$ cat src/rtl/ex_alu_csr_unit_pkg.sv
// Shared constants for the execute-stage ALU/CSR block.
// alu_op classes, alu_ctrl codes, CSR addresses and privilege levels.
package ex_alu_csr_unit_pkg;

   localparam int XLEN = 32;

   localparam logic [2:0] ALU_OP_ADD    = 3'b000;
   localparam logic [2:0] ALU_OP_BRANCH = 3'b001;
   localparam logic [2:0] ALU_OP_RTYPE  = 3'b010;
   localparam logic [2:0] ALU_OP_ITYPE  = 3'b011;

   typedef enum logic [3:0] {
      CTRL_ADD  = 4'd0,
      CTRL_SUB  = 4'd1,
      CTRL_SLL  = 4'd2,
      CTRL_SLT  = 4'd3,
      CTRL_SLTU = 4'd4,
      CTRL_XOR  = 4'd5,
      CTRL_SRL  = 4'd6,
      CTRL_SRA  = 4'd7,
      CTRL_OR   = 4'd8,
      CTRL_AND  = 4'd9,
      CTRL_BEQ  = 4'd10,
      CTRL_BNE  = 4'd11,
      CTRL_BLT  = 4'd12,
      CTRL_BGE  = 4'd13,
      CTRL_BLTU = 4'd14,
      CTRL_BGEU = 4'd15
   } alu_ctrl_e;

   localparam logic [11:0] CSR_MSTATUS = 12'h300;
   localparam logic [11:0] CSR_MTVEC   = 12'h305;
   localparam logic [11:0] CSR_MEPC    = 12'h341;
   localparam logic [11:0] CSR_MCAUSE  = 12'h342;
   localparam logic [11:0] CSR_MTVAL   = 12'h343;
   localparam logic [11:0] CSR_SATP    = 12'h180;
   localparam logic [11:0] CSR_SEPC    = 12'h141;

   localparam logic [1:0] PRIV_M = 2'b11;
   localparam logic [1:0] PRIV_S = 2'b01;
   localparam logic [1:0] PRIV_U = 2'b00;

endpackage

$ cat src/rtl/ex_alu_csr_unit_if.sv
// Signal bundle between the execute stage and the ALU/CSR block.
// master = pipeline side (drives operands and CSR requests), slave = this block.
interface ex_alu_csr_unit_if;
   logic [2:0]  alu_op;
   logic [2:0]  func3_code;
   logic        func7_code;
   logic [31:0] op_a;
   logic [31:0] op_b;
   logic [3:0]  alu_ctrl;
   logic [31:0] alu_o;
   logic        br_mark;
   logic [1:0]  priv_mode;
   logic        csr_w_en;
   logic [11:0] csr_w_addr;
   logic [31:0] csr_w_data;
   logic [11:0] csr_r_addr;
   logic [31:0] csr_r_data;
   logic [31:0] o_mtvec;
   logic [31:0] o_mstatus;
   logic [31:0] o_mepc;
   logic [31:0] o_mtval;
   logic [31:0] o_mcause;
   logic [31:0] o_satp;
   logic [31:0] o_sepc;

   modport master (
      output alu_op, func3_code, func7_code, op_a, op_b,
      output priv_mode, csr_w_en, csr_w_addr, csr_w_data, csr_r_addr,
      input  alu_ctrl, alu_o, br_mark, csr_r_data,
      input  o_mtvec, o_mstatus, o_mepc, o_mtval, o_mcause, o_satp, o_sepc
   );

   modport slave (
      input  alu_op, func3_code, func7_code, op_a, op_b,
      input  priv_mode, csr_w_en, csr_w_addr, csr_w_data, csr_r_addr,
      output alu_ctrl, alu_o, br_mark, csr_r_data,
      output o_mtvec, o_mstatus, o_mepc, o_mtval, o_mcause, o_satp, o_sepc
   );
endinterface

$ cat src/rtl/ex_alu_csr_unit_csr_regfile.sv
// Machine/supervisor CSR file: one synchronous write port, one combinational read port.
// Optional macro CSR_PRIV_CHECK_EN: drop writes whose address privilege (addr[9:8])
// exceeds the current privilege level.
module ex_alu_csr_unit_csr_regfile
   import ex_alu_csr_unit_pkg::*;
(
   input  logic        clk,
   input  logic        rst,
   input  logic [1:0]  priv_mode_i,
   input  logic        w_en_i,
   input  logic [11:0] w_addr_i,
   input  logic [31:0] w_data_i,
   input  logic [11:0] r_addr_i,
   output logic [31:0] r_data_o,
   output logic [31:0] mstatus_o,
   output logic [31:0] mtvec_o,
   output logic [31:0] mepc_o,
   output logic [31:0] mcause_o,
   output logic [31:0] mtval_o,
   output logic [31:0] satp_o,
   output logic [31:0] sepc_o
);

   logic [31:0] mstatus_q, mtvec_q, mepc_q, mcause_q, mtval_q, satp_q, sepc_q;
   logic [31:0] mstatus_d, mtvec_d, mepc_d, mcause_d, mtval_d, satp_d, sepc_d;
   logic        priv_ok;
   logic        we;

`ifdef CSR_PRIV_CHECK_EN
   assign priv_ok = (priv_mode_i >= w_addr_i[9:8]);
`else
   logic unused_priv;
   assign unused_priv = ^priv_mode_i;
   assign priv_ok     = 1'b1;
`endif

   assign we = w_en_i & priv_ok;

   // Write decode: only the addressed, implemented register takes the new data.
   always_comb begin
      mstatus_d = mstatus_q;
      mtvec_d   = mtvec_q;
      mepc_d    = mepc_q;
      mcause_d  = mcause_q;
      mtval_d   = mtval_q;
      satp_d    = satp_q;
      sepc_d    = sepc_q;
      if (we) begin
         case (w_addr_i)
            CSR_MSTATUS: mstatus_d = w_data_i;
            CSR_MTVEC:   mtvec_d   = w_data_i;
            CSR_MEPC:    mepc_d    = w_data_i;
            CSR_MCAUSE:  mcause_d  = w_data_i;
            CSR_MTVAL:   mtval_d   = w_data_i;
            CSR_SATP:    satp_d    = w_data_i;
            CSR_SEPC:    sepc_d    = w_data_i;
            default: ;
         endcase
      end
   end

   // Register update; reset wins over a same-edge write.
   always_ff @(posedge clk) begin
      if (rst) begin
         mstatus_q <= '0;
         mtvec_q   <= '0;
         mepc_q    <= '0;
         mcause_q  <= '0;
         mtval_q   <= '0;
         satp_q    <= '0;
         sepc_q    <= '0;
      end else begin
         mstatus_q <= mstatus_d;
         mtvec_q   <= mtvec_d;
         mepc_q    <= mepc_d;
         mcause_q  <= mcause_d;
         mtval_q   <= mtval_d;
         satp_q    <= satp_d;
         sepc_q    <= sepc_d;
      end
   end

   // Read mux from the registered values, so a same-cycle write reads old data.
   always_comb begin
      r_data_o = '0;
      case (r_addr_i)
         CSR_MSTATUS: r_data_o = mstatus_q;
         CSR_MTVEC:   r_data_o = mtvec_q;
         CSR_MEPC:    r_data_o = mepc_q;
         CSR_MCAUSE:  r_data_o = mcause_q;
         CSR_MTVAL:   r_data_o = mtval_q;
         CSR_SATP:    r_data_o = satp_q;
         CSR_SEPC:    r_data_o = sepc_q;
         default:     r_data_o = '0;
      endcase
   end

   assign mstatus_o = mstatus_q;
   assign mtvec_o   = mtvec_q;
   assign mepc_o    = mepc_q;
   assign mcause_o  = mcause_q;
   assign mtval_o   = mtval_q;
   assign satp_o    = satp_q;
   assign sepc_o    = sepc_q;

endmodule

$ cat src/rtl/ex_alu_csr_unit.sv
// Execute-stage compute block: ALU-control decode, 32-bit ALU with branch flag,
// and the CSR file. ALU path is combinational; only the CSRs hold state.
// Optional macro CSR_PRIV_CHECK_EN (handled in the CSR file) gates writes by privilege.
module ex_alu_csr_unit
   import ex_alu_csr_unit_pkg::*;
#(
   parameter int XLEN = 32
) (
   input logic               clk,
   input logic               rst,
   ex_alu_csr_unit_if.slave  bus
);

   alu_ctrl_e       ctrl;
   logic [XLEN-1:0] alu_res;
   logic [XLEN-1:0] diff;
   logic [4:0]      shamt;
   logic            lt_s;
   logic            lt_u;
   logic            br;

   // Decode the operation class and func fields into one ALU operation.
   always_comb begin
      ctrl = CTRL_ADD;
      case (bus.alu_op)
         ALU_OP_RTYPE, ALU_OP_ITYPE: begin
            case (bus.func3_code)
               3'b000: ctrl = (bus.alu_op == ALU_OP_RTYPE && bus.func7_code) ? CTRL_SUB : CTRL_ADD;
               3'b001: ctrl = CTRL_SLL;
               3'b010: ctrl = CTRL_SLT;
               3'b011: ctrl = CTRL_SLTU;
               3'b100: ctrl = CTRL_XOR;
               3'b101: ctrl = bus.func7_code ? CTRL_SRA : CTRL_SRL;
               3'b110: ctrl = CTRL_OR;
               default: ctrl = CTRL_AND;
            endcase
         end
         ALU_OP_BRANCH: begin
            case (bus.func3_code)
               3'b000: ctrl = CTRL_BEQ;
               3'b001: ctrl = CTRL_BNE;
               3'b100: ctrl = CTRL_BLT;
               3'b101: ctrl = CTRL_BGE;
               3'b110: ctrl = CTRL_BLTU;
               3'b111: ctrl = CTRL_BGEU;
               default: ctrl = CTRL_ADD;
            endcase
         end
         default: ctrl = CTRL_ADD;
      endcase
   end

   assign diff  = bus.op_a - bus.op_b;
   assign shamt = bus.op_b[4:0];
   assign lt_s  = $signed(bus.op_a) < $signed(bus.op_b);
   assign lt_u  = bus.op_a < bus.op_b;

   // ALU result and branch flag; branch codes return the difference as result.
   always_comb begin
      alu_res = '0;
      br      = 1'b0;
      case (ctrl)
         CTRL_ADD:  alu_res = bus.op_a + bus.op_b;
         CTRL_SUB:  alu_res = diff;
         CTRL_SLL:  alu_res = bus.op_a << shamt;
         CTRL_SLT:  alu_res = {{(XLEN-1){1'b0}}, lt_s};
         CTRL_SLTU: alu_res = {{(XLEN-1){1'b0}}, lt_u};
         CTRL_XOR:  alu_res = bus.op_a ^ bus.op_b;
         CTRL_SRL:  alu_res = bus.op_a >> shamt;
         CTRL_SRA:  alu_res = $unsigned($signed(bus.op_a) >>> shamt);
         CTRL_OR:   alu_res = bus.op_a | bus.op_b;
         CTRL_AND:  alu_res = bus.op_a & bus.op_b;
         CTRL_BEQ:  begin alu_res = diff; br = (bus.op_a == bus.op_b); end
         CTRL_BNE:  begin alu_res = diff; br = (bus.op_a != bus.op_b); end
         CTRL_BLT:  begin alu_res = diff; br = lt_s;  end
         CTRL_BGE:  begin alu_res = diff; br = !lt_s; end
         CTRL_BLTU: begin alu_res = diff; br = lt_u;  end
         CTRL_BGEU: begin alu_res = diff; br = !lt_u; end
         default:   alu_res = '0;
      endcase
   end

   assign bus.alu_ctrl = ctrl;
   assign bus.alu_o    = alu_res;
   assign bus.br_mark  = br;

   ex_alu_csr_unit_csr_regfile u_csr (
      .clk         (clk),
      .rst         (rst),
      .priv_mode_i (bus.priv_mode),
      .w_en_i      (bus.csr_w_en),
      .w_addr_i    (bus.csr_w_addr),
      .w_data_i    (bus.csr_w_data),
      .r_addr_i    (bus.csr_r_addr),
      .r_data_o    (bus.csr_r_data),
      .mstatus_o   (bus.o_mstatus),
      .mtvec_o     (bus.o_mtvec),
      .mepc_o      (bus.o_mepc),
      .mcause_o    (bus.o_mcause),
      .mtval_o     (bus.o_mtval),
      .satp_o      (bus.o_satp),
      .sepc_o      (bus.o_sepc)
   );

endmodule

$ cat src/flat_wrapper.sv
// flat-port wrapper written by rule: the top's interface ports become plain ports
module ex_alu_csr_unit_flat import ex_alu_csr_unit_pkg::*;
#(
   parameter int XLEN = 32
)
  (clk, rst, bus_alu_op, bus_func3_code, bus_func7_code, bus_op_a, bus_op_b, bus_priv_mode, bus_csr_w_en, bus_csr_w_addr, bus_csr_w_data, bus_csr_r_addr, bus_alu_ctrl, bus_alu_o, bus_br_mark, bus_csr_r_data, bus_o_mtvec, bus_o_mstatus, bus_o_mepc, bus_o_mtval, bus_o_mcause, bus_o_satp, bus_o_sepc);
  ex_alu_csr_unit_if bus_i ();
  input logic clk;
  input logic rst;
  input wire logic [$bits(bus_i.alu_op)-1:0] bus_alu_op;
  input wire logic [$bits(bus_i.func3_code)-1:0] bus_func3_code;
  input wire logic [$bits(bus_i.func7_code)-1:0] bus_func7_code;
  input wire logic [$bits(bus_i.op_a)-1:0] bus_op_a;
  input wire logic [$bits(bus_i.op_b)-1:0] bus_op_b;
  input wire logic [$bits(bus_i.priv_mode)-1:0] bus_priv_mode;
  input wire logic [$bits(bus_i.csr_w_en)-1:0] bus_csr_w_en;
  input wire logic [$bits(bus_i.csr_w_addr)-1:0] bus_csr_w_addr;
  input wire logic [$bits(bus_i.csr_w_data)-1:0] bus_csr_w_data;
  input wire logic [$bits(bus_i.csr_r_addr)-1:0] bus_csr_r_addr;
  output wire logic [$bits(bus_i.alu_ctrl)-1:0] bus_alu_ctrl;
  output wire logic [$bits(bus_i.alu_o)-1:0] bus_alu_o;
  output wire logic [$bits(bus_i.br_mark)-1:0] bus_br_mark;
  output wire logic [$bits(bus_i.csr_r_data)-1:0] bus_csr_r_data;
  output wire logic [$bits(bus_i.o_mtvec)-1:0] bus_o_mtvec;
  output wire logic [$bits(bus_i.o_mstatus)-1:0] bus_o_mstatus;
  output wire logic [$bits(bus_i.o_mepc)-1:0] bus_o_mepc;
  output wire logic [$bits(bus_i.o_mtval)-1:0] bus_o_mtval;
  output wire logic [$bits(bus_i.o_mcause)-1:0] bus_o_mcause;
  output wire logic [$bits(bus_i.o_satp)-1:0] bus_o_satp;
  output wire logic [$bits(bus_i.o_sepc)-1:0] bus_o_sepc;
  assign bus_i.alu_op = bus_alu_op;
  assign bus_i.func3_code = bus_func3_code;
  assign bus_i.func7_code = bus_func7_code;
  assign bus_i.op_a = bus_op_a;
  assign bus_i.op_b = bus_op_b;
  assign bus_i.priv_mode = bus_priv_mode;
  assign bus_i.csr_w_en = bus_csr_w_en;
  assign bus_i.csr_w_addr = bus_csr_w_addr;
  assign bus_i.csr_w_data = bus_csr_w_data;
  assign bus_i.csr_r_addr = bus_csr_r_addr;
  assign bus_alu_ctrl = bus_i.alu_ctrl;
  assign bus_alu_o = bus_i.alu_o;
  assign bus_br_mark = bus_i.br_mark;
  assign bus_csr_r_data = bus_i.csr_r_data;
  assign bus_o_mtvec = bus_i.o_mtvec;
  assign bus_o_mstatus = bus_i.o_mstatus;
  assign bus_o_mepc = bus_i.o_mepc;
  assign bus_o_mtval = bus_i.o_mtval;
  assign bus_o_mcause = bus_i.o_mcause;
  assign bus_o_satp = bus_i.o_satp;
  assign bus_o_sepc = bus_i.o_sepc;
  ex_alu_csr_unit #(.XLEN(XLEN)) u_core (.clk(clk), .rst(rst), .bus(bus_i));
endmodule
$ cat config.mk
export PLATFORM = asap7
export DESIGN_NAME = ex_alu_csr_unit_flat
export DESIGN_NICKNAME = d
export VERILOG_FILES = /design/src/rtl/ex_alu_csr_unit_pkg.sv /design/src/rtl/ex_alu_csr_unit_if.sv /design/src/rtl/ex_alu_csr_unit_csr_regfile.sv /design/src/rtl/ex_alu_csr_unit.sv /design/src/flat_wrapper.sv
export SDC_FILE = /design/constraint.sdc
export NUM_CORES = 1
export LEC_CHECK = 0
export CORE_MARGIN = 2
export CORE_UTILIZATION = 50
export CORNER = BC
export CTS_CLUSTER_DIAMETER = 15
export DETAILED_ROUTE_END_ITERATION = 7
export DONT_BUFFER_PORTS = 1
export PLACE_DENSITY = 0.81
export SLEW_MARGIN = 20
export SYNTH_ARGS = -nofsm -noshare
export SYNTH_HDL_FRONTEND = slang
export SYNTH_HIERARCHICAL = 1
export SYNTH_MINIMUM_KEEP_SIZE = 0
export SYNTH_SLANG_ARGS = --single-unit
$ cat constraint.sdc
# times in ps, capacitances in fF
create_clock -name clk -period 350 [get_ports clk]
set_clock_uncertainty 10 [all_clocks]
set_input_delay 17.5 -clock clk [delete_from_list [all_inputs] [get_ports clk]]
set_output_delay 17.5 -clock clk [all_outputs]
set_load 1 [all_outputs]
==> results of run 1 <==
## what timing repair did
item / in CTS / in global routing
setup buffers: 0 / 0
hold endpoints to repair: 224 / 4
hold buffers: 229 / 1
endpoints found under the setup margin: 0 / 2
## state kept, by name, indices dropped and copies added, names as in the netlist
| signal | flops |
|---|---|
| u_core/u_csr/mtval_o | 32 |
| u_core/u_csr/mepc_o | 32 |
| u_core/u_csr/sepc_o | 32 |
| u_core/u_csr/mcause_o | 32 |
| u_core/u_csr/mstatus_o | 32 |
| u_core/u_csr/satp_o | 32 |
| u_core/u_csr/mtvec_o | 32 |
## report_power, final
group | switching, mW | internal, mW
combinational | 0.467 | 0.437
sequential | 0.000147 | 0.962
clock | 0.375 | 0.349
total | 0.842 | 1.75
## layer usage
layer / global-route usage / vias to the layer above / routed length [um]
M2: 0.286 / 16233 / 3100
M4: 0.102 / 655 / 2590
M7: 0 / - / 0
M6: 0 / 0 / 15
M3: 0.269 / 3834 / 5000
M1: - / 10799 / -
M5: 0.0595 / 18 / 956
## path summary, 6_finish.rpt
kind | start | end | slack [ps] | cells past startpoint
worst max-delay path | bus_op_b[0] | bus_alu_o[22] | -13 | 10
worst min-delay path | bus_csr_w_data[3] | u_core/u_csr/mstatus_o[3] | 6 | 5
worst max register to register | u_core/u_csr/mstatus_o[8] | u_core/u_csr/mstatus_o[8] | 239 | 4
worst min register to register | u_core/u_csr/mcause_o[2] | u_core/u_csr/mcause_o[2] | 30 | 1
## cell usage in the layout (no fill, tap or decap), drive strengths merged, types with 41 or more instances in the layout
master	synthesis	routed
AND2	132	132
OR3	108	108
AND3	181	181
DFFHQN	224	224
OA21	127	127
AND4	112	112
OR2	45	45
BUF	305	298
XNOR2	55	55
AOI211	121	121
AO21	190	190
MAJ	48	48
AO221	42	42
OAI21	109	109
OA211	224	224
NAND2	132	132
NOR2	92	92
AND5	41	41
INV	365	367
AOI21	42	42
## cells by family (layout without fill, tap and decap cells)
group / Yosys count / count (layout)
simple gates: 915 / 915
compound gates: 1022 / 1022
fa+ha+maj: 50 / 50
xor+xnor: 79 / 79
flops: 224 / 224
buf+inv: 670 / 667
## area by class of cell
class	count	share of cell area
Timing Repair Buffer	280	0.0631
Inverter	365	0.0461
Multi-Input combinational cell	2066	0.669
Clock inverter	4	0.00288
Clock buffer	18	0.0122
Sequential cell	224	0.187
Tap cell	238	0.0198
## critical path: stages
cell,delay (ps)
AND2x4,40
FAx1,28
MAJx2,26
OA211x2,27
OA31x2,30
AO21x1,20
AND3x1,23
OA21x2,19
XNOR2x2,24
AO221x1,23
## per-stage QoR
stage	utilization	hold slack [ps]	TNS [ps]	setup slack (ps)
final	0.525	6.10	-39.0	-12.9
after global routing	0.525	3.89	-0.615	-0.615
after CTS	0.524	2.93	0	15.3
after detailed placement	0.491	16.4	0	13.9
after global placement	0.491	15.9	0	14.9
after floorplan	-	14.8	0	2.30
==> impl_results.md, run 1 <==
- Initial DRC Count: about 1,100
- Routed Wire Length: 11,700 um
- Antenna-violating nets left: 0
- Share of layout cells above drive strength 1: 0.356
- Top fanout value on the critical path: about 150
- Synth area leader: DFFHQNx1
- Period minus WS final: between 300 and 400 ps
- CP Launch Type: input pin
- Area of the core: 666 um2
- Total nets after synthesis: ~3,100
- Sequential-to-total area share from yosys stat: 0.193
- Pre-antenna DRT Iters: 7
- CP endpoint kind: primary output
- Min-Delay Path Class: input pin to register
- Routed len/inst: approximately 3.6 um
- Dpl cells: between 2,000 and 3,000
- CTS H-tree lvls: 1
- Area Growth Syn to Fin: 3.16%
- Reg area: about 65 um2
- Lkg Pwr: ~220 nW
- Starting density of the core: 0.509
- Final cell count without fillers: 3,195
- Final setup vio count: 6
- Post-DP Area: roughly 330 um2
- Total grt overflow: 0
- RSZ-0062 raised after global routing: yes
- Root buf cell: BUFx8
- Max-slew headroom: 0.168
- Synthesized flop and latch total: approximately 220
- Bufs on Longest Clock Path: 3
- Xor-xnor portion of the synthesized cell area: 0.0374
- Main combinational cell family by area after synthesis: compound AO/OA/AOI/OAI gates
- Vias: 31,539
- Hold Vio Cnt, Final: 0
- Syn avg cell area: 0.115 um2
- DRC viols: 0
- CP arrival: between 300 and 400 ps
- Ys async rst share: 0
- DP HPWL: approximately 8600 um
- Layout Nets: between 3,000 and 4,000
- Row Count: 95
- Worst-Skew Late Latency: roughly 63 ps
- Most frequent cell after synthesis: INVx1
- First-pass GRT wire length: roughly 16,000 um
- Number of global-route vias before repair: 26,789
- Clock slew at reported path FFs: between 15 and 20 ps
- Required @ worst endpoint: 323 ps
- Worst-Margin Slew: around 270 ps
- Largest net degree at the start of global routing: 147
- Die X: 30.0 um
- Die height: approximately 30 um
- Total Routing Usage GR: 0.145
- Worst setup margin: -12.9 ps
- Top cell type's share of synthesized area: 0.193
- Fillers: 3,176
- Die ar.: ~900 um2
- Area share of fa/ha/maj cells after synthesis: 0.0198
- CTS Buf Count: 13
- Design Power: 2.59 mW
- Post-route cell area: between 300 and 400 um2
- Buffers on Ports: 0
- Compound-Gate Fraction of Synth Area: 0.380
- Post-Synthesis Cells: about 3,000
- Number of max-slew violations in the final report: 0
- Power per cell area: about 7400 nW/um2
- Post-synth top flop: DFFHQNx1
- Simple-gate share of the synthesized area: 0.253
- Period utilisation layout: 1.04
- Antenna diodes: 0
- Synth cell count leaders: 360 x INVx1, 254 x BUFx2, 224 x DFFHQNx1, 224 x OA211x2, 189 x AO21x1
- Ranking of synthesized cells by area: DFFHQNx1 19%, OA211x2 7.7%, AOI211x1 6.2%
- RD Place Congestion: roughly 0.68
- Unique masters post-synth: 55
- Failing checks: negative setup slack
- CTS tree: done
- VDD IR max: between 4 and 5 mV
- Io pins: about 430
- Sinks on Clock Net: between 200 and 250
- Multi-input gate area: approximately 230 um2
- MaxCap Viol Count: 0
- Via density: ~10
- Max frequency: roughly 2800 MHz
- YS warnings: 34
- Status: complete, but fails checks
- Post-synthesis cell area: 339 um2
- Worst Setup Path Type: input pin to primary output
Power figures use the tool's default switching activity.
==> inputs of run 2 (changes only) <==
Settings changed: ABC_AREA from default to 1, PLACE_DENSITY 0.81 to 0.79.
Clock period 350 ps to 420 ps, I/O delays scaled along.
==> impl_results.md, run 2 <==
- Pre-antenna DRT Iters: 4 (-3)
- Top fanout value on the critical path: 64 (-56%)
- Number of global-route vias before repair: 28,404 (+6.0%)
- First-pass GRT wire length: 17,700 um (+8.3%)
- CP Launch Type: input pin
- Area of the core: 808 um2 (+21%)
- Postcts setup bufs: 0 (unchanged)
- Die ar.: 1060 um2 (+18%)
- Largest net degree at the start of global routing: 225 (+53%)
- YS warnings: 34 (unchanged)
- Failing checks: negative hold slack
- Top cell type's share of synthesized area: 0.188 (-0.00440)
- Worst-Skew Late Latency: 66 ps (+3 ps)
- Sequential-to-total area share from yosys stat: 0.160 (-0.0329)
- Synthesized flop and latch total: 224 (unchanged)
- Hold Slack: -2.75 ps (-8.85 ps)
- Final Util: 0.516 (-0.00940)
- Starting density of the core: 0.506 (-0.00299)
- MaxCap Viol Count: 0 (unchanged)
- CP arrival: 324 ps (-11 ps)
- Max frequency: around 2800 MHz
- Area share of fa/ha/maj cells after synthesis: 0.00389 (-0.0159)
- CTS Buf Count: 14 (+1)
- Period minus WS final: ~360 ps
- RD Place Congestion: 0.664 (-2.3%)
- Ranking of synthesized cells by area: NAND2x1 19%, DFFHQNx1 16%, AOI21x1 14%
- Post-route cell area: 417 um2 (+19%)
- Period utilisation layout: 0.845
- Number of max-slew violations in the final report: 0 (unchanged)
- Required @ worst endpoint: 389 ps (+67 ps)
- Worst setup margin: 64.9 ps (+77.8 ps)
- Sinks on Clock Net: 224 (unchanged)
- DP HPWL: 9600 um (+12%)
- VDD IR max: 3.73 mV (-13%)
- Syn avg cell area: 0.109 um2 (-5.0%)
- Unique masters post-synth: 41 (-25%)
- Synth area leader: NAND2x1
- Setup slack at placement: 83.3 ps (+69.4 ps)
- CP endpoint kind: primary output
- Setup_tns: 0 ps (+39.0 ps)
- Share of layout cells above drive strength 1: 0.168 (-0.188)
- Ys async rst share: 0 (unchanged)
- Antenna diodes: 0 (unchanged)
- Buffers on Ports: 0 (unchanged)
- Post-synth top flop: DFFHQNx1
- Most frequent cell after synthesis: NAND2x1
- Leading cell types in the layout, fill and taps excluded: 880 x NAND2x1, 479 x AOI21x1, 435 x INVx1, 363 x NOR2x1, 279 x OAI21x1
- Hold Vio Cnt, Final: 1 (+1)
- Final setup vio count: 0 (-6)
- Clock slew at reported path FFs: 14 ps (-5 ps)
- Post-DP Area: 395 um2 (+21%)
- Die height: 32.6 um (+8.5%)
- DRC viols: 0 (unchanged)
- # hold bufs at CTS: 201 (-12%)
- CTS tree: done
- Lkg Pwr: 268 nW (+22%)
- Layout Nets: 3,893 (+26%)
- WL M3: 5920 um (+18%)
- Bufs on Longest Clock Path: 3 (unchanged)
- Routed Wire Length: 12,600 um (+8.0%)
- CTS H-tree lvls: 1 (unchanged)
- Total nets after synthesis: 3,894 (+26%)
- Status: complete, but fails checks
- Total Routing Usage GR: 0.135 (-0.00989)
- DR WL M4: 2370 um (-8.4%)
- Initial DRC Count: 642 (-43%)
- Max-slew headroom: 0.182 (+0.0136)
- Routed len/inst: 3.12 um (-14%)
- Vias: 32,690 (+3.6%)
- Power per cell area: 5530 nW/um2 (-25%)
- Antenna-violating nets left: 0 (unchanged)
- Most common cell after layout, fill and taps aside: NAND2x1
- Row Count: 105 (+11%)
- Design Power: 2.31 mW (-11%)
- Die X: 32.6 um (+8.5%)
- Compound-Gate Fraction of Synth Area: 0.271 (-0.109)
- Worst-Margin Slew: 262 ps (-4.36 ps)
- WL M2: 3710 um (+20%)
- Main combinational cell family by area after synthesis: simple AND/OR/NAND/NOR gates
- Total grt overflow: 0 (unchanged)
- Io pins: 425 (unchanged)
- Post-synthesis cell area: 409 um2 (+21%)
- Worst Setup Path Type: input pin to primary output
- Xor-xnor portion of the synthesized cell area: 0.0275 (-0.00993)
- Min-Delay Path Class: input pin to register
- Post-Synthesis Cells: 3,760 (+27%)
- Simple-gate share of the synthesized area: 0.422 (+0.169)
- Root buf cell: BUFx8
- Via density: 8.11 (-18%)
- RSZ-0062 raised after global routing: no
- Synth cell count leaders: 880 x NAND2x1, 479 x AOI21x1, 438 x INVx1
- Area Growth Syn to Fin: 1.91%
-- run 2: cell types whose count changed in the layout (fill, tap and decap cells not counted), moves of 107 or more --
cell / change
OA211x2: -223
NAND2x1: +751
AOI21x1: +437
AOI211x1: -112
OR3x1: -107
NOR2x1: +272
NAND3x1: +223
OAI21x1: +170
AND4x1: -107
AND3x1: -114
-- run 2: final timing paths --
kind / from / end / slack, ps / depth (start not counted)
max: bus_op_b[0] / bus_alu_o[30] / 65 / 15
min: bus_csr_w_en / u_core/u_csr/mepc_o[0] / -3 / 3
max reg2reg: u_core/u_csr/mtvec_o[1] / u_core/u_csr/mtvec_o[1] / 306 / 4
min reg2reg: u_core/u_csr/mepc_o[21] / u_core/u_csr/mepc_o[21] / 43 / 3
-- run 2: cell families (layout without fill, tap and decap cells) --
family | count (synthesis) | count (layout)
adders and majority gates | 11 | 11
AOI/OAI and AO/OA | 977 | 977
buffers and inverters | 746 | 753
xor gates and xnor gates | 70 | 70
DFF | 224 | 224
and+or+nand+nor | 1732 | 1732
-- run 2: stage by stage --
| step | hold WS (ps) | std cells |
|---|---|---|
| 5_1_grt | 0.0745 | 4030 |
| 6_report | -2.75 | 4030 |
| 3_3_place_gp | 17.2 | 3798 |
| 2_1_floorplan | 36.2 | 3760 |
| 4_1_cts | 0.410 | 4023 |
| 3_5_place_dp | 17.6 | 3798 |
-- run 2: critical path, cell delays in order --
cell	delay [ps]
NAND2x1	38
INVx1	25
FAx1	34
INVx1	18
NAND2x1	18
NOR2x1	14
NAND3x1	23
INVx1	12
OAI21x1	16
NAND2x1	17
AOI21x1	17
INVx1	9
NAND2x1	10
AOI21x1	10
NAND2x1	12
-- run 2: area by class of cell --
| type | count | area [um2] |
|---|---|---|
| Tap cell | 263 | 7.67 |
| Clock inverter | 2 | 0.510 |
| Inverter | 485 | 22.0 |
| Fill cell | 3999 | 392 |
| Sequential cell | 224 | 65.3 |
| Timing Repair Buffer | 244 | 19.8 |
| Multi-Input combinational cell | 2790 | 296 |
| Clock buffer | 22 | 5.13 |
-- run 2: report_power, final --
group | total [mW] | switching, mW | internal [mW]
registers | 0.803 | 0.0000281 | 0.803
clock network | 0.653 | 0.314 | 0.339
logic | 0.851 | 0.547 | 0.304
-- run 2: metal layers --
metal,share of wire,up-vias,GRT usage
M6,0.00071,0,0
M1,-,11887,-
M2,0.29,17383,0.274
M7,0,-,0
M3,0.47,2993,0.271
M4,0.19,421,0.0790
M5,0.046,6,0.0341
==> inputs of run 3 (changes only) <==
Clock period 420 ps to 370 ps, I/O delays scaled along.
==> impl_results.md, run 3 (same netlist as run 2, synthesis figures left out) <==
- Vias: 35,163 (+7.6%)
- Max-slew headroom: 0.315 (+0.133)
- Sinks on Clock Net: 224 (unchanged)
- First-pass GRT wire length: 19,300 um (+8.8%)
- Routed len/inst: 3.10 um (-0.63%)
- Area of the core: 808 um2 (unchanged)
- Root buf cell: BUFx8
- Antenna diodes: 0 (unchanged)
- CP Launch Type: input pin
- Routed Wire Length: 13,600 um (+8.1%)
- Period utilisation layout: 0.937
- Final cell count without fillers: 4,385 (+8.8%)
- Top fanout value on the critical path: 64 (unchanged)
- Buffers on Ports: 0 (unchanged)
- Buf+Inv Stages, Crit Path: 4 (unchanged)
- Die X: 32.6 um (unchanged)
- Final Util: 0.548 (+0.0321)
- Final setup vio count: 0 (unchanged)
- Worst Setup Path Type: input pin to primary output
- Die height: 32.6 um (unchanged)
- CTS tree: done
- Total Routing Usage GR: 0.146 (+0.0110)
- Max frequency: 2880 MHz
- Worst-Margin Slew: 219 ps (-42.6 ps)
- Leading cell types in the layout, fill and taps excluded: 880 x NAND2x1, 551 x BUFx2, 479 x AOI21x1, 435 x INVx1, 363 x NOR2x1
- Initial DRC Count: 714 (+11%)
- Hold Vio Cnt, Final: 0 (-1)
- DP HPWL: 9690 um (+0.93%)
- MaxCap Viol Count: 0 (unchanged)
- VDD IR max: 3.98 mV (+6.7%)
- Status: complete, no violations
- Number of global-route vias before repair: 31,270 (+10%)
- Clock slew at reported path FFs: 16 ps (+2 ps)
- Postcts setup bufs: 0 (unchanged)
- CP max stage delay: 33 ps (-5 ps)
- Hold Slack: 1.50 ps (+4.25 ps)
- CP max-delay cell: FAx1
- CP delay by family, top: simple AND/OR/NAND/NOR gates
- RSZ-0062 raised after global routing: no
- Starting density of the core: 0.506 (unchanged)
- Largest net degree at the start of global routing: 194 (-14%)
- Worst-Skew Late Latency: 66 ps (about the same)
- Design Power: 2.58 mW (+12%)
- Min-Delay Path Class: input pin to register
- Row Count: 105 (unchanged)
- Number of max-slew violations in the final report: 0 (unchanged)
- Die ar.: 1060 um2 (unchanged)
- Lkg Pwr: 293 nW (+9.5%)
- Setup_tns: 0 ps (unchanged)
- CP cell instances: NAND2x1 -> INVx1 -> FAx1 -> INVx1 -> NAND2x1 -> NOR2x1 -> NAND3x1 -> INVx1 -> OAI21x1 -> NAND2x1 -> AOI21x1 -> INVx1 -> NAND2x1 -> AOI21x1 -> NAND2x1
- RD Place Congestion: 0.669 (+0.72%)
- Io pins: 425 (unchanged)
- Most common cell after layout, fill and taps aside: NAND2x1
- Pre-antenna DRT Iters: 4 (unchanged)
- CTS H-tree lvls: 1 (unchanged)
- Period minus WS final: between 300 and 400 ps
- CTS Buf Count: 14 (unchanged)
- Layout Nets: 4,250 (+9.2%)
- Bufs on Longest Clock Path: 3 (unchanged)
- Dpl cells: 3,810 (+0.32%)
- Power per cell area: 5820 nW/um2 (+5.2%)
- Required @ worst endpoint: 342 ps (-47 ps)
- CP endpoint kind: primary output
- Via density: 8.02 (-1.1%)
- Most common cell on crit path: NAND2x1
- Area Growth Syn to Fin: 8.25%
- Antenna-violating nets left: 0 (unchanged)
- DRC viols: 0 (unchanged)
- Share of layout cells above drive strength 1: 0.239 (+0.0717)
- CP arrival: 318 ps (-6 ps)
- Total grt overflow: 0 (unchanged)
## run 3: cell count changes in the layout (fill, tap and decap cells not counted), sizes merged
cell / before / now
CKINVDC: 1 / 2
BUF: 266 / 620
## run 3: final timing paths
| check | from | endpoint | slack [ps] | cells after the start |
|---|---|---|---|---|
| max reg2reg | u_core/u_csr/mcause_o[13] | u_core/u_csr/mcause_o[13] | 227 | 6 |
| max | bus_op_b[0] | bus_alu_o[30] | 23 | 15 |
| min reg2reg | u_core/u_csr/mepc_o[25] | u_core/u_csr/mepc_o[25] | 56 | 4 |
| min | bus_csr_w_data[10] | u_core/u_csr/mcause_o[10] | 2 | 5 |
## run 3: routing by layer
metal,global-route usage,wire length (um),vias to the layer above
M7,0.000833,6,-
M6,0.000344,14,2
M5,0.0491,817,18
M4,0.0874,2620,528
M3,0.295,6440,3470
M2,0.280,3720,18546
M1,-,-,12599
## run 3: layout make-up
class                   instances  area, um2
clock buffers                  19       4.55
fillers                      3688        366
well taps                     263       7.67
clock inverters                 3      0.802
multi-input cells            2790        296
inverters                     485       22.0
flip-flops and latches        224       65.3
repair buffers                601       46.0
## run 3: timing repair
item	4_1_cts	5_1_grt
endpoints found under the setup margin	0	0
hold buffers	549	1
endpoints found under the hold margin	224	1
## run 3: worst min-delay path, stage by stage
cell	delay (ps)
BUFx2	10
BUFx2	22
NAND2x1	14
AOI21x1	8
BUFx2	14
## run 3: power breakdown
part	total [mW]	switching (mW)	internal, mW
Sequential	0.911	0.0000348	0.911
Combinational	0.964	0.622	0.342
Clock	0.703	0.358	0.345
Total	2.58	0.979	1.60
## run 3: per-stage QoR
| step | instance area [um2] | worst slack, ps |
|---|---|---|
| after floorplan | 409 | 84.8 |
| after global placement | 396 | 64.2 |
| after detailed placement | 396 | 59.5 |
| after CTS | 442 | 59.1 |
| after global routing | 443 | 24.7 |
| final | 443 | 23.2 |
